--- src/rtl/cordic_pkg.sv ---
// Shared definitions for the rotation-mode CORDIC front end and post-normalizer.
// Holds the Q2.13 pi/2 constant, the fractional bit counts and the quadrant
// code that travels with each transaction.
package cordic_pkg;

  // pi/2 in Q2.13: round(1.5708 * 8192)
  localparam logic signed [15:0] CORDIC_PI_OVER_2_Q = 16'sd12868;

  // Fraction bits of the Q2.13 angle format used by the CORDIC core
  localparam int unsigned CORDIC_FRAC_BITS = 13;

  // Bits of the binary angle below the quadrant field (one quadrant = 2^14)
  localparam int unsigned THETA_FRAC_W = 14;

  // Pre-rotation applied for each quadrant of the input angle
  typedef enum logic [1:0] {
    Q1_NONE = 2'b00,  // no pre-rotation
    Q2_M90  = 2'b01,  // rotate by -90 deg
    Q3_180  = 2'b10,  // rotate by 180 deg
    Q4_P90  = 2'b11   // rotate by +90 deg
  } quadrant_e;

endpackage

--- src/rtl/cordic_angle_standardizer.sv ---
// Angle standardizer: splits a full-circle binary angle into a quadrant code
// and a residual in [0, 90 deg), converting the residual to Q2.13 radians.
// Two-stage valid/ready pipeline, full throughput, capacity of two.
//
// Ports:
//   clk, rst_n               clock, asynchronous active-low reset
//   in_valid / in_ready      upstream handshake
//   x_in, y_in               signed vector, passed through
//   theta_in                 unsigned binary angle, 65536 = 360 deg
//   tag_in                   opaque sideband tag
//   out_valid / out_ready    downstream handshake
//   x_out, y_out             registered vector
//   phi_std                  residual angle, Q2.13 radians (0..12867)
//   orig_angle_quadrant      theta_in[15:14]
//   tag_out                  tag of the output transaction
//   busy                     any stage holds valid data
module cordic_angle_standardizer
  import cordic_pkg::*;
#(
  parameter int unsigned        TAG_W       = 4,
  parameter logic signed [15:0] PI_OVER_2_Q = CORDIC_PI_OVER_2_Q
) (
  input  logic                    clk,
  input  logic                    rst_n,
  input  logic                    in_valid,
  output logic                    in_ready,
  input  logic signed [15:0]      x_in,
  input  logic signed [15:0]      y_in,
  input  logic        [15:0]      theta_in,
  input  logic        [TAG_W-1:0] tag_in,
  output logic                    out_valid,
  input  logic                    out_ready,
  output logic signed [15:0]      x_out,
  output logic signed [15:0]      y_out,
  output logic signed [15:0]      phi_std,
  output logic        [1:0]       orig_angle_quadrant,
  output logic        [TAG_W-1:0] tag_out,
  output logic                    busy
);

  // Stage 1 state
  logic                    v1_q, v1_d;
  logic signed [15:0]      x1_q, x1_d, y1_q, y1_d;
  logic        [TAG_W-1:0] tag1_q, tag1_d;
  quadrant_e               quad1_q, quad1_d;
  logic        [13:0]      frac1_q, frac1_d;

  // Stage 2 state
  logic                    v2_q, v2_d;
  logic signed [15:0]      x2_q, x2_d, y2_q, y2_d;
  logic        [TAG_W-1:0] tag2_q, tag2_d;
  quadrant_e               quad2_q, quad2_d;
  logic        [15:0]      phi2_q, phi2_d;

  logic ready2, ld1, ld2;

  assign ready2   = !v2_q || out_ready;
  assign in_ready = !v1_q || ready2;
  assign ld1      = in_valid && in_ready;
  assign ld2      = v1_q && ready2;

  always_comb begin
    v1_d    = v1_q;
    x1_d    = x1_q;
    y1_d    = y1_q;
    tag1_d  = tag1_q;
    quad1_d = quad1_q;
    frac1_d = frac1_q;
    v2_d    = v2_q;
    x2_d    = x2_q;
    y2_d    = y2_q;
    tag2_d  = tag2_q;
    quad2_d = quad2_q;
    phi2_d  = phi2_q;

    // A stage drained this cycle stays valid only if it is refilled
    if (ld2) begin
      v1_d = 1'b0;
    end
    if (ld1) begin
      v1_d    = 1'b1;
      x1_d    = x_in;
      y1_d    = y_in;
      tag1_d  = tag_in;
      quad1_d = quadrant_e'(theta_in[15:14]);
      frac1_d = theta_in[13:0];
    end

    if (v2_q && out_ready) begin
      v2_d = 1'b0;
    end
    if (ld2) begin
      v2_d    = 1'b1;
      x2_d    = x1_q;
      y2_d    = y1_q;
      tag2_d  = tag1_q;
      quad2_d = quad1_q;
      // 14x14 -> 28-bit unsigned product; dropping 14 LSBs leaves < 2^14
      phi2_d  = 16'((28'(frac1_q) * 28'(PI_OVER_2_Q)) >> THETA_FRAC_W);
    end
  end

  always_ff @(posedge clk or negedge rst_n) begin
    if (!rst_n) begin
      v1_q    <= 1'b0;
      x1_q    <= '0;
      y1_q    <= '0;
      tag1_q  <= '0;
      quad1_q <= Q1_NONE;
      frac1_q <= '0;
      v2_q    <= 1'b0;
      x2_q    <= '0;
      y2_q    <= '0;
      tag2_q  <= '0;
      quad2_q <= Q1_NONE;
      phi2_q  <= '0;
    end else begin
      v1_q    <= v1_d;
      x1_q    <= x1_d;
      y1_q    <= y1_d;
      tag1_q  <= tag1_d;
      quad1_q <= quad1_d;
      frac1_q <= frac1_d;
      v2_q    <= v2_d;
      x2_q    <= x2_d;
      y2_q    <= y2_d;
      tag2_q  <= tag2_d;
      quad2_q <= quad2_d;
      phi2_q  <= phi2_d;
    end
  end

  assign out_valid           = v2_q;
  assign x_out               = x2_q;
  assign y_out               = y2_q;
  assign phi_std             = phi2_q;
  assign orig_angle_quadrant = quad2_q;
  assign tag_out             = tag2_q;
  assign busy                = v1_q || v2_q;

endmodule

--- config.mk ---
export PLATFORM = asap7
export DESIGN_NAME = cordic_angle_standardizer
export DESIGN_NICKNAME = d
export VERILOG_FILES = /design/src/rtl/cordic_pkg.sv /design/src/rtl/cordic_angle_standardizer.sv
export SDC_FILE = /design/constraint.sdc
export NUM_CORES = 1
export LEC_CHECK = 0
export ABC_AREA = 1
export BUFFER_PORTS_ARGS = -buffer_cell BUFx4_ASAP7_75t_R
export CORE_MARGIN = 1.5
export CORE_UTILIZATION = 34
export CORNER = TC
export CTS_CLUSTER_SIZE = 12
export DETAILED_ROUTE_END_ITERATION = 8
export HOLD_SLACK_MARGIN = 10.0
export PLACE_DENSITY_LB_ADDON = 0.15
export SLEW_MARGIN = 5
export SYNTH_ARGS = -nofsm -noshare
export SYNTH_HDL_FRONTEND = slang
export SYNTH_SLANG_ARGS = --single-unit
export TNS_END_PERCENT = 30
--- constraint.sdc ---
# times in ps, capacitances in fF
create_clock -name clk -period 1770 [get_ports clk]
set_clock_uncertainty 20 [all_clocks]
set_input_delay 265.5 -clock clk [delete_from_list [all_inputs] [get_ports clk]]
set_output_delay 265.5 -clock clk [all_outputs]
set_load 0.5 [all_outputs]
==> results of run 1 <==
==> power groups by stage <==
stage	Sequential (mW)	Combinational, mW	Clock, mW
after floorplan	0.0907	0.266	0
after global placement	0.0961	0.302	0
after detailed placement	0.0962	0.303	0
after CTS	0.0941	0.304	0.0445
after global routing	0.0951	0.320	0.0465
final	0.0938	0.300	0.0430
==> worst paths after layout <==
path,from,end,slack (ps),cells past startpoint
min in group asynchronous,rst_n,x1_q[14],185,1
worst min register to register,x1_q[9],x_out[9],47,2
max in group asynchronous,rst_n,y_out[1],1386,2
worst min-delay path,x1_q[9],x_out[9],47,2
worst max-delay path,frac1_q[2],phi_std[7],996,16
worst max register to register,frac1_q[2],phi_std[7],996,16
==> metrics by stage <==
step           cell area [um^2]  worst slack (ps)
2_1_floorplan               116              1074
3_3_place_gp                128              1003
3_5_place_dp                128               995
4_1_cts                     131               991
5_1_grt                     131               951
6_report                    131               996
==> cells in the mapped netlist, types with 2 or more instances <==
| library cell | instances |
|---|---|
| AND2x2 | 32 |
| AND3x1 | 14 |
| AND4x1 | 4 |
| AO21x1 | 110 |
| AOI211x1 | 3 |
| AOI21x1 | 43 |
| BUFx12f | 2 |
| BUFx2 | 30 |
| BUFx3 | 3 |
| BUFx6f | 3 |
| DFFASRHQNx1 | 106 |
| FAx1 | 14 |
| INVx1 | 104 |
| INVx2 | 11 |
| INVx3 | 2 |
| MAJx2 | 2 |
| NAND2x1 | 76 |
| NAND2x2 | 8 |
| NAND3x1 | 14 |
| NOR2x1 | 138 |
| NOR2x2 | 3 |
| NOR3x1 | 6 |
| OA21x2 | 6 |
| OAI21x1 | 41 |
| OR2x2 | 2 |
| OR3x1 | 2 |
| XNOR2x2 | 14 |
| XOR2x1 | 3 |
| XOR2x2 | 44 |
==> routing by layer <==
layer	share of wire [%]	global-route usage, %	up-vias
M1	-	-	2892
M2	44	14.5	3857
M3	46	10.7	238
M4	6.4	1.58	72
M5	3.6	1.57	4
M6	0	0	0
M7	0	0	-
==> worst register-to-register path: cells and delay by family, from the launching register on <==
kind,cells,stage delay [ps]
adders and majority gates,3,272
and+or+nand+nor,4,104
buffers and inverters,3,97
AOI/OAI and AO/OA,3,66
xor gates and xnor gates,3,105
DFF,1,94
==> state kept, by name, indices dropped and copies added (netlist names) <==
name                 count
frac1_q                 14
v1_q                     1
y_out                   16
y1_q                    16
tag_out                  4
out_valid                1
quad1_q                  2
tag1_q                   4
x_out                   16
x1_q                    16
phi_std                 14
orig_angle_quadrant      2
==> final cells by class <==
cell class              instances  area [um^2]
inverters                     118         5.48
clock inverters                 7         1.74
clock buffers                   9        0.919
multi-input cells             583         62.3
tie cells                     108         4.72
repair buffers                114         12.0
well taps                     132         3.85
fillers                      1703          191
flip-flops and latches        106         40.2
==> kinds of logic (layout without fill, tap and decap cells) <==
logic type	Yosys count	after routing	share of synthesized area, %
adder cells (fa/ha/maj)	16	16	2.80
other	2	108	0.0784
XOR/XNOR	61	61	8.80
buffers and inverters	157	248	8.07
AO/OA/AOI/OAI	207	207	18.9
AND/OR/NAND/NOR	299	299	25.4
flip-flops	106	106	36.0
==> flow_metrics.env, run 1 <==
export IMPL_postRouteWirelength_um=2070
export IMPL_crit_slowest_cell="FAx1"
export IMPL_synth_cell_area_um2=112
export IMPL_placement_rows=66
export IMPL_powerDensity_nw_per_um2=3330
export IMPL_ios=113
export IMPL_layout_cells_non_filler=1177
export IMPL_gate_power_share_pct=68.7
export IMPL_cts_max_level=3
export IMPL_timing_critical_path_arrival_ps=807
export IMPL_fin_hold_ws_ps=46.5
export IMPL_critical_path_startpoint_type="flop"
export IMPL_cts_sinks=106
export IMPL_report_final_hold_viol_count=0
export IMPL_num_antenna_cells=0
export IMPL_p_leak_nw=86.6
export IMPL_setup_tns_ps=0
export IMPL_switching_share_pct=45.7
export IMPL_layout_drive_gt1_share_pct=24.8
export IMPL_ctsHoldBuffers=0
export IMPL_yosysTopAreaCell="DFFASRHQNx1"
export IMPL_post_route_drc_count=0
export IMPL_setup_violations_final=0
export IMPL_timing_critical_path_cells="INVx1 -> NAND2x1 -> XOR2x2 -> XOR2x2 -> FAx1 -> INVx1 -> FAx1 -> INVx1 -> FAx1 -> NAND2x1 -> OA21x2 -> OAI21x1 -> NAND3x1 -> NAND2x1 -> XOR2x2 -> AO21x1"
export IMPL_route_vias_total=7063
export IMPL_endpoint_class_of_the_critical_path="flop"
export IMPL_routedWlPerCell_um=1.76
export IMPL_synth_avg_cell_area_um2=0.132
export IMPL_areaGrowthSynthToFinish_pct=17.6
export IMPL_worstPathMaxFanout=7
export IMPL_place_congestion=0.547
export IMPL_dieWidth_um=21.1
export IMPL_power_sequential_fraction_pct=21.5
export IMPL_worst_slew_pin_slew_ps=196
export IMPL_timing_critical_path_required_ps=1804
export IMPL_ys_seq_area_share_pct=36.0
export IMPL_io_buffers=110
export IMPL_grt_pass1_vias=6460
export IMPL_grt_setup_unrepaired="false"
export IMPL_final_core_utilization_pct=40.7
export IMPL_achievable_frequency_ghz=1.29
export IMPL_final_common_cell="NOR2x1"
export IMPL_grt_overflow=0
export IMPL_postSynth_topFlopCell="DFFASRHQNx1"
export IMPL_die_height_um=21.1
export IMPL_mapped_cells=848
export IMPL_detail_route_vias_per_cell=6.00
export IMPL_timing_worst_setup_path_type="reg2reg"
export IMPL_mostFrequentLayoutCells="NOR2x1 (138), BUFx4 (119), AO21x1 (109), DFFASRHQNx1 (106), TIEHIx1 (106)"
export IMPL_synth_top_cell_area_share_pct=36.0
export IMPL_ys_seq_elements=106
export IMPL_m3RoutedLength_um=944
export IMPL_clockRootBuffer="BUFx4"
export IMPL_grt_usage_pct=5.79
export IMPL_holdCritPathClass="reg2reg"
export IMPL_cpPeakStageDelay_ps=126
export IMPL_cellInternalPower_mw=0.237
export IMPL_dr_wl_m4_um=132
export IMPL_outcome="complete, no violations"
export IMPL_die_area_um2=446
export IMPL_num_nets_final=1110
export IMPL_yosys_top_cells_area="DFFASRHQNx1 (36%), NOR2x1 (11%), AO21x1 (8.6%)"
export IMPL_initial_utilization_pct=34.6
export IMPL_timing_max_slew_rel_slack_pct=38.8
export IMPL_finalPower_mw=0.437
export IMPL_core_area_um2=322
export IMPL_insertion_delay_ps=71
export IMPL_clk_path_buf_depth=2
export IMPL_layout_worst_path_cycle_share_pct=43.7
export IMPL_finalCriticalPeriod_ps=774
export IMPL_place_detailed_instances=1160
export IMPL_tritoncts="built"
export IMPL_first_drt_iteration_drcs=140
export IMPL_report_final_slew_viol_count=0
export IMPL_cts_resized=0
export IMPL_synthesis_yosys_warnings=1
export IMPL_detailedRoute_firstPassIterationCount=4
export IMPL_drv_cap=0
export IMPL_critPathTopFamily="adder cells"
export IMPL_number_of_buffers_created_by_cts=9
export IMPL_detailed_place_hpwl_um=1640
export IMPL_vdd_ir_drop_max_uv=1270
export IMPL_asyncSetResetFlopFracSynth_pct=100
export IMPL_cts_setup_buffers=0
export IMPL_distinct_cell_type_count_after_synthesis=37
export IMPL_clock_power_share_pct=9.9
export IMPL_critPathBufInv=3
export IMPL_postRouteAntennaNets=0
export IMPL_m2_length_um=915
export IMPL_net_switching_power_mw=0.200
export IMPL_grt_pass1_wl_um=3430
export IMPL_clkSlewWorstSetupHoldPaths_ps=41
export IMPL_grt_start_max_net_pins=91
Power figures use the tool's default switching activity.
==> run 2, diff against run 1 <==
clock period = 782 ps   (was 1770 ps; I/O delays follow)
==> flow_metrics.env, run 2 (synthesis results as in run 1) <==
export IMPL_core_area_um2=322
export IMPL_worstRegToRegCells=18
export IMPL_layout_drive_gt1_share_pct=24.9
export IMPL_setup_violations_final=0
export IMPL_report_final_hold_viol_count=0
export IMPL_dieWidth_um=21.1
export IMPL_vdd_ir_drop_max_uv=3770
export IMPL_layout_worst_path_cycle_share_pct=87.0
export IMPL_placed_inst_area_um2=128
export IMPL_m2_length_um=947
export IMPL_worst_slew_pin_slew_ps=267
export IMPL_routedWlPerCell_um=1.78
export IMPL_grt_setup_unrepaired="false"
export IMPL_grt_pass1_wl_um=3440
export IMPL_placement_rows=66
export IMPL_postRouteWirelength_um=2100
export IMPL_m3RoutedLength_um=980
export IMPL_powerDensity_nw_per_um2=7580
export IMPL_layout_cell_area_non_filler_um2=131
export IMPL_grt_busiest_layer="M2"
export IMPL_r2r_setup_slack_ps=101
export IMPL_detailed_place_hpwl_um=1650
export IMPL_ctsHoldBuffers=0
export IMPL_tritoncts="built"
export IMPL_grt_start_max_net_pins=80
export IMPL_num_antenna_cells=0
export IMPL_grtUsagem4_pct=1.75
export IMPL_grt_overflow=0
export IMPL_critical_path_startpoint_type="flop"
export IMPL_clk_path_buf_depth=2
export IMPL_place_congestion=0.547
export IMPL_gr_usage_m2_pct=14.2
export IMPL_drv_cap=0
export IMPL_first_drt_iteration_drcs=165
export IMPL_holdCritPathClass="in2async"
export IMPL_areaGrowthSynthToFinish_pct=17.1
export IMPL_clkSlewWorstSetupHoldPaths_ps=33
export IMPL_endpoint_class_of_the_critical_path="flop"
export IMPL_cts_sinks=106
export IMPL_timing_critical_path_required_ps=816
export IMPL_cts_resized=0
export IMPL_final_common_cell="NOR2x1"
export IMPL_cts_max_level=3
export IMPL_grt_pass1_vias=6549
export IMPL_outcome="complete, no violations"
export IMPL_clockRootBuffer="BUFx4"
export IMPL_report_final_slew_viol_count=0
export IMPL_achievable_frequency_ghz=1.47
export IMPL_cts_setup_buffers=0
export IMPL_insertion_delay_ps=70
export IMPL_mostFrequentLayoutCells="NOR2x1 (138), BUFx4 (119), AO21x1 (109), DFFASRHQNx1 (106), TIEHIx1 (106)"
export IMPL_grt_usage_pct=5.85
export IMPL_number_of_buffers_created_by_cts=9
export IMPL_route_vias_total=7098
export IMPL_setup_tns_ps=0
export IMPL_dr_wl_m4_um=115
export IMPL_post_route_drc_count=0
export IMPL_final_fill_count=1723
export IMPL_initial_utilization_pct=34.6
export IMPL_detail_route_vias_per_cell=6.02
export IMPL_grt_use_m3_pct=11.2
export IMPL_postRouteAntennaNets=0
export IMPL_die_height_um=21.1
export IMPL_finalCriticalPeriod_ps=681
export IMPL_detailedRoute_firstPassIterationCount=4
export IMPL_p_leak_nw=86.1
export IMPL_final_core_utilization_pct=40.5
export IMPL_timing_worst_setup_path_type="reg2reg"
export IMPL_final_setup_worst_slack_ps=101
export IMPL_timing_max_slew_rel_slack_pct=16.5
export IMPL_worstPathMaxFanout=7
export IMPL_worst_r2r_end="phi_std[8]"
export IMPL_num_nets_final=1112
export IMPL_timing_critical_path_arrival_ps=715
export IMPL_die_area_um2=446
export IMPL_worstReg2RegStart="frac1_q[2]"
export IMPL_io_buffers=110
export IMPL_ios=113
export IMPL_pre_cts_slack_ps=102
-- run 2: changes by cell type in the layout (fill, tap and decap cells not counted), sizes merged --
cell / before / now
BUF: 123 / 128
CKINVDC: 4 / 2
INV: 121 / 120
-- run 2: power by group --
group	leakage, nW	total, mW	internal (mW)	switching [mW]
Sequential	18.1	0.210	0.184	0.0261
Combinational	65.7	0.686	0.326	0.360
Clock	2.31	0.0939	0.0357	0.0581
Total	86.1	0.990	0.546	0.444
-- run 2: final cells by class --
cell class | count | area [um^2] | area share (%)
inverter | 118 | 5.48 | 4.19
multi-input combinational | 583 | 62.3 | 47.7
tie | 108 | 4.72 | 3.61
clock buffer | 12 | 1.37 | 1.05
sequential | 106 | 40.2 | 30.7
tap | 132 | 3.85 | 2.94
timing repair buffer | 116 | 11.9 | 9.08
clock inverter | 4 | 0.889 | 0.680
-- run 2: through the flow --
stage / instances / hold slack (ps) / total power, mW
detailed placement: 1163 / 49.7 / 0.909
global route: 1179 / 42.1 / 1.04
finish: 1179 / 39.9 / 0.990
floorplan: 954 / 48.7 / 0.807
global placement: 1163 / 49.7 / 0.906
CTS: 1179 / 45.8 / 1.00
-- run 2: how the worst max path moves through the flow --
| stage | slack [ps] | end | startpoint | cells past startpoint |
|---|---|---|---|---|
| after floorplan | 86 | phi_std[11] | frac1_q[1] | 19 |
| after global placement | 108 | phi_std[8] | frac1_q[2] | 18 |
| after detailed placement | 102 | phi_std[8] | frac1_q[2] | 18 |
| after CTS | 97 | phi_std[8] | frac1_q[2] | 18 |
| after global routing | 65 | phi_std[8] | frac1_q[2] | 18 |
| final | 101 | phi_std[8] | frac1_q[2] | 18 |
-- run 2: per-layer routing --
| metal | vias to the layer above | share of wire [%] |
|---|---|---|
| M7 | - | 0 |
| M6 | 0 | 0 |
| M5 | 0 | 2.7 |
| M2 | 3911 | 45 |
| M3 | 220 | 47 |
| M1 | 2898 | - |
| M4 | 69 | 5.5 |
-- run 2: critical path: stages (launching register included) --
cell	delay, ps
DFFASRHQNx1	93
INVx1	41
NAND2x1	15
XOR2x2	38
XOR2x2	30
FAx1	71
INVx1	23
FAx1	74
INVx1	32
FAx1	47
BUFx3	30
AOI21x1	12
INVx1	10
AOI21x1	21
OAI21x1	20
NAND2x1	22
NAND2x1	12
XOR2x2	33
AO21x2	19
